**config.mk**
```make
export PLATFORM = ihp-sg13g2
export DESIGN_NAME = bus_arbiter
export DESIGN_NICKNAME = d
export VERILOG_FILES = /design/src/rtl/bus_arb_pkg.sv /design/src/rtl/bus_arb_timeout.sv /design/src/rtl/bus_arbiter.sv
export SDC_FILE = /design/constraint.sdc
export NUM_CORES = 1
export LEC_CHECK = 0
export ABC_AREA = 1
export BUFFER_PORTS_ARGS = -buffer_cell sg13g2_buf_4
export CORE_AREA = 18 18 104 149
export CTS_CLUSTER_SIZE = 6
export DETAILED_ROUTE_END_ITERATION = 8
export DIE_AREA = 0 0 122 167
export GPL_TIMING_DRIVEN = 0
export PLACE_DENSITY = 0.76
export REMOVE_ABC_BUFFERS = 1
export SETUP_SLACK_MARGIN = 0.2
export SYNTH_ARGS = -nofsm -noshare
export SYNTH_HDL_FRONTEND = slang
export SYNTH_SLANG_ARGS = --single-unit
```
**constraint.sdc**
```tcl
create_clock -name clk -period 0.8 [get_ports clk]
set_input_delay 0.08 -clock clk [delete_from_list [all_inputs] [get_ports clk]]
set_output_delay 0.08 -clock clk [all_outputs]
set_load 0.02 [all_outputs]
```
**src/rtl/bus_arb_pkg.sv**
```systemverilog
// Shared definitions for the two-master bus arbiter.
//   arb_state_e : arbiter FSM states (IDLE, GNT0, GNT1)
//   M_INSTR     : index of the instruction master (m0)
//   M_DATA      : index of the data master (m1)
package bus_arb_pkg;

  typedef enum logic [1:0] {
    IDLE = 2'd0,
    GNT0 = 2'd1,
    GNT1 = 2'd2
  } arb_state_e;

  localparam logic M_INSTR = 1'b0;
  localparam logic M_DATA  = 1'b1;

endpackage

```
**src/rtl/bus_arb_timeout.sv**
```systemverilog
// Stall watchdog for the granted master's bus cycle.
// Counts cycles where the strobe is up and the slave has neither acked nor
// errored. When the count reaches TIMEOUT_CYCLES, hit_o is high for one
// cycle and the counter restarts.
// Ports:
//   clk, rst : clock, asynchronous active-high reset
//   stb_i    : strobe of the granted master (before any forcing)
//   ack_i    : slave acknowledge
//   err_i    : slave error
//   clr_i    : grant is changing this cycle
//   hit_o    : stall limit reached (combinational from the count)
module bus_arb_timeout #(
  parameter int TIMEOUT_CYCLES = 255
) (
  input  logic clk,
  input  logic rst,
  input  logic stb_i,
  input  logic ack_i,
  input  logic err_i,
  input  logic clr_i,
  output logic hit_o
);

  localparam int CW = $clog2(TIMEOUT_CYCLES + 1);

  logic [CW-1:0] cnt_q, cnt_d;

  assign hit_o = (cnt_q == CW'(TIMEOUT_CYCLES));

  always_comb begin
    cnt_d = cnt_q;
    if (clr_i || hit_o || ack_i || err_i) cnt_d = '0;
    else if (stb_i)                       cnt_d = cnt_q + 1'b1;
  end

  always_ff @(posedge clk or posedge rst) begin
    if (rst) cnt_q <= '0;
    else     cnt_q <= cnt_d;
  end

endmodule

```
**src/rtl/bus_arbiter.sv**
```systemverilog
// Two-master, one-slave bus arbiter with locked (non-preemptive) grants.
// m0 is the instruction port, m1 the data port. Ties from IDLE go to the
// master that did not win last time; after reset m0 wins the first tie.
// While a master is granted, the slave-side outputs are combinational copies
// of that master's inputs and the slave response is steered back to it only.
// Optional feature macro: BUS_ARBITER_TIMEOUT_EN -- adds a stall watchdog that
// pulses the granted master's err_o and suppresses s_stb_o for one cycle when
// the slave stalls for TIMEOUT_CYCLES cycles.
// Ports:
//   clk, rst                     : clock, asynchronous active-high reset
//   m{0,1}_cyc/stb/we/adr/dat/sel_i : master requests
//   m{0,1}_dat/ack/err_o         : responses to masters
//   s_cyc/stb/we/adr/dat/sel_o   : shared slave request
//   s_dat/ack/err_i              : slave response
module bus_arbiter
  import bus_arb_pkg::*;
#(
  parameter int XLEN           = 32,
  parameter int TIMEOUT_CYCLES = 255
) (
  input  logic              clk,
  input  logic              rst,
  input  logic              m0_cyc_i,
  input  logic              m0_stb_i,
  input  logic              m0_we_i,
  input  logic [XLEN-1:0]   m0_adr_i,
  input  logic [XLEN-1:0]   m0_dat_i,
  input  logic [XLEN/8-1:0] m0_sel_i,
  output logic [XLEN-1:0]   m0_dat_o,
  output logic              m0_ack_o,
  output logic              m0_err_o,
  input  logic              m1_cyc_i,
  input  logic              m1_stb_i,
  input  logic              m1_we_i,
  input  logic [XLEN-1:0]   m1_adr_i,
  input  logic [XLEN-1:0]   m1_dat_i,
  input  logic [XLEN/8-1:0] m1_sel_i,
  output logic [XLEN-1:0]   m1_dat_o,
  output logic              m1_ack_o,
  output logic              m1_err_o,
  output logic              s_cyc_o,
  output logic              s_stb_o,
  output logic              s_we_o,
  output logic [XLEN-1:0]   s_adr_o,
  output logic [XLEN-1:0]   s_dat_o,
  output logic [XLEN/8-1:0] s_sel_o,
  input  logic [XLEN-1:0]   s_dat_i,
  input  logic              s_ack_i,
  input  logic              s_err_i
);

  arb_state_e state_q, state_d;
  logic       last_grant_q, last_grant_d;
  logic       gnt_stb;
  logic       timeout_hit;

  // Next-state: grants are held while cyc stays high; on release the other
  // master is handed the bus directly if it is already waiting.
  always_comb begin
    state_d      = state_q;
    last_grant_d = last_grant_q;
    case (state_q)
      IDLE: begin
        if (m0_cyc_i && m1_cyc_i) begin
          if (last_grant_q == M_DATA) begin
            state_d = GNT0; last_grant_d = M_INSTR;
          end else begin
            state_d = GNT1; last_grant_d = M_DATA;
          end
        end else if (m0_cyc_i) begin
          state_d = GNT0; last_grant_d = M_INSTR;
        end else if (m1_cyc_i) begin
          state_d = GNT1; last_grant_d = M_DATA;
        end
      end
      GNT0: begin
        if (!m0_cyc_i) begin
          if (m1_cyc_i) begin
            state_d = GNT1; last_grant_d = M_DATA;
          end else begin
            state_d = IDLE;
          end
        end
      end
      GNT1: begin
        if (!m1_cyc_i) begin
          if (m0_cyc_i) begin
            state_d = GNT0; last_grant_d = M_INSTR;
          end else begin
            state_d = IDLE;
          end
        end
      end
      default: state_d = IDLE;
    endcase
  end

  always_ff @(posedge clk or posedge rst) begin
    if (rst) begin
      state_q      <= IDLE;
      last_grant_q <= M_DATA;
    end else begin
      state_q      <= state_d;
      last_grant_q <= last_grant_d;
    end
  end

  assign gnt_stb = ((state_q == GNT0) && m0_stb_i) ||
                   ((state_q == GNT1) && m1_stb_i);

`ifdef BUS_ARBITER_TIMEOUT_EN
  bus_arb_timeout #(
    .TIMEOUT_CYCLES (TIMEOUT_CYCLES)
  ) u_timeout (
    .clk   (clk),
    .rst   (rst),
    .stb_i (gnt_stb),
    .ack_i (s_ack_i),
    .err_i (s_err_i),
    .clr_i (state_d != state_q),
    .hit_o (timeout_hit)
  );
`else
  // No watchdog in this build; the stall limit has no effect.
  assign timeout_hit = 1'b0 && (TIMEOUT_CYCLES == 0);
`endif

  // Output steering: everything is decoded from the registered state, so an
  // asynchronous reset drops the bus in the same cycle.
  always_comb begin
    s_cyc_o  = 1'b0;
    s_stb_o  = 1'b0;
    s_we_o   = 1'b0;
    s_adr_o  = '0;
    s_dat_o  = '0;
    s_sel_o  = '0;
    m0_dat_o = '0;
    m0_ack_o = 1'b0;
    m0_err_o = 1'b0;
    m1_dat_o = '0;
    m1_ack_o = 1'b0;
    m1_err_o = 1'b0;
    case (state_q)
      GNT0: begin
        s_cyc_o  = m0_cyc_i;
        s_stb_o  = gnt_stb && !timeout_hit;
        s_we_o   = m0_we_i;
        s_adr_o  = m0_adr_i;
        s_dat_o  = m0_dat_i;
        s_sel_o  = m0_sel_i;
        m0_dat_o = s_dat_i;
        m0_ack_o = s_ack_i;
        m0_err_o = s_err_i || timeout_hit;
      end
      GNT1: begin
        s_cyc_o  = m1_cyc_i;
        s_stb_o  = gnt_stb && !timeout_hit;
        s_we_o   = m1_we_i;
        s_adr_o  = m1_adr_i;
        s_dat_o  = m1_dat_i;
        s_sel_o  = m1_sel_i;
        m1_dat_o = s_dat_i;
        m1_ack_o = s_ack_i;
        m1_err_o = s_err_i || timeout_hit;
      end
      default: ;
    endcase
  end

endmodule

```
==> flow_summary.ini <==
[worst_setup_path]
cp_data_arrival_time_ns = 1.10
timing.critical_path.required_ns = 0.72
crit_path_end_kind = output pin
critPathSlowestCell = dfrbpq_2
crit_chain = inv_4 > nand2_2 > buf_8 > buf_1 > buf_8 > buf_8 > o21ai_1 > buf_4
slowest_delay_ns = 0.20
critPathLaunchType = flop
crit_type = reg2out
cp_common_cell = buf_8
critPathMaxFanout = 4

[sta]
drv_fanout = 0
min_period_over_period = 1.48
rsz0062_at_grt = yes
max_freq_mhz = 845
finalMaxSlewViolations = 0
finalSetupViolations = 142
hold_ws_ns = 0.191
relSlewSlack = 0.936
final.setup.tns_ns = -34.67
skew_ns = 0.000160
period_minus_slack_ns = 1.18
setup_ws_ns = -0.384
worst_pin_slew_ns = 0.160
hold_viol = 0

[route]
wire_per_inst_um = 31.5
wl_mm = 23.1
via_per_inst = 5.03
remaining_drc_errors = 0
vias = 3674
firstDrtPassIters = 4
first_iter_violations = 233
ant_nets = 0

[place]
port_buffers = 316
place_hpwl_mm = 17.3
routabilityCongestion = 0.581

[floorplanning]
design.core.area_sq_um = 11000
tapCellCount = 0
rows = 34
die_y_um = 167
die_area_sq_um = 20400
start_util = 0.270
die_x_um = 122
ios = 317

[cts]
numCtsBuffers = 3
cts.hold.buffers_added = 0
clockBufferDepth = 2
clock_tree.root_cell = buf_4
insertion_delay_ns = 0.15
cts_tree = built
cts.htree.levels = 1
cts.sinks = 3
path_clk_slew_ns = 0.03

[pwr]
p_clk_frac = 0.015
powerDensity_nw_per_um2 = 1230
peakVddDrop_v = 0.0184
combPwrFrac = 0.955
p_sw_mw = 5.18
total_power_mw = 12.2
p_sw_frac = 0.427
p_seq_frac = 0.030
p_int_mw = 6.97
p_leak_nw = 244

[logic_synthesis]
yosysTopAreaCellShare = 0.217
syn_avg_cell_area_sq_um = 7.97
synth_area_leader_cell = o21ai_1
syn_inst = 372
ys_top_cells_by_area = o21ai_1 22%, inv_1 20%, nand2_1 19%, nor2_1 18%, buf_4 5.9%
ys_ff_latch = 3
yosysMostFrequentCell = inv_1
ys_top_cells_by_count = 109 x inv_1, 79 x nand2_1, 75 x nor2_1
ys_warn_count = 1
ys_seq_area_frac = 0.0495
ys_types = 14
syn_area_sq_um = 2970
synth_flop_cell = dfrbpq_1

[layout]
utilization = 0.899
antenna_cells = 0
syn_to_final_growth_pct = 233
fin_nets = 910
drive_gt1_frac = 0.680

[global_routing]
grt_antenna_before_repair = 0
grt_max_degree = 9
grt_pass1_wl_mm = 28.4
grt_pass1_vias = 3365
track_usage = 0.130
grt-ovfl-total = 0

[run_status]
outcome = finished with violations
violations = setup timing

[min_path]
hp-class = in2async

[flow_run]
cap_violations = 0
-- worst max-delay path, delay by kind of cell, from the launching register on --
kind | cells | cell delay (ns)
buffers and inverters | 6 | 0.54
flip-flops | 1 | 0.20
AO/OA/AOI/OAI | 1 | 0.15
AND/OR/NAND/NOR | 1 | 0.07
-- metrics by stage --
stage               setup slack [ns]  cells  area (sq um)
floorplan                     -0.758    349          2620
global placement               -1.37    665          7210
detailed placement            -0.586    699          7450
CTS                           -0.304    721          9250
global route                  -0.416    731          9870
finish                        -0.384    731          9870
-- final cells by class --
type                       instances  area, sq um
inverter                         111          624
clock inverter                     1         5.44
clock buffer                       3         43.5
fill                             341         1110
timing repair buffer             378         6740
multi-input combinational        235         2300
sequential                         3          151
-- registers in the layout (all words and copies together), names as in the netlist --
register and count:
last_grant_q 1, state_q 2
-- layer usage --
metal	share of wire	vias to the layer above	routed length (um)	track usage
Metal2	0.58	1725	13400	0.362
Metal1	-	1790	-	-
Metal3	0.36	159	8390	0.176
Metal4	0.055	0	1260	0
Metal5	0	-	0	0
-- power by group through the flow --
stage | logic, mW | registers [mW] | clock network [mW]
2_1_floorplan | 2.94 | 0.349 | 0
3_3_place_gp | 5.93 | 0.364 | 0
3_5_place_dp | 6.95 | 0.365 | 0
4_1_cts | 10.3 | 0.357 | 0.196
5_1_grt | 12.1 | 0.369 | 0.199
6_report | 11.6 | 0.364 | 0.187
-- cell usage in the layout, fill, tap and decap left out, drive strengths merged --
master and instances:
buf 381, inv 112, nand2 81, nor2 76, o21ai 71, nand3 5
dfrbpq 3, nor2b 1, nor3 1
-- cells by family (layout without fill, tap and decap cells) --
family                 Yosys count  in the layout  synth area share
AND/OR/NAND/NOR                164            164             0.409
buffers and inverters          134            493             0.324
AO/OA/AOI/OAI                   71             71             0.217
flip-flops                       3              3            0.0495
-- path summary, 6_finish.rpt --
kind | slack [ns] | depth (start not counted) | from | endpoint
hold reg to reg | 0.42 | 2 | last_grant_q | last_grant_q
hold / removal | 0.19 | 2 | rst | state_q[0]
min in group clk | 0.24 | 5 | m1_cyc_i | state_q[1]
max in group asynchronous | 0.59 | 2 | rst | state_q[1]
setup / recovery | -0.38 | 8 | state_q[1] | s_dat_o[18]
setup reg to reg | -0.26 | 10 | state_q[1] | last_grant_q
-- timing repair --
action	4_1_cts	5_1_grt
pin swaps	16	20
endpoints found under the hold margin	0	0
gates resized for setup	237	81
cloned	0	0
setup endpoints to repair	142	142
setup buffers	18	10
(Power assumes the default switching activity.)
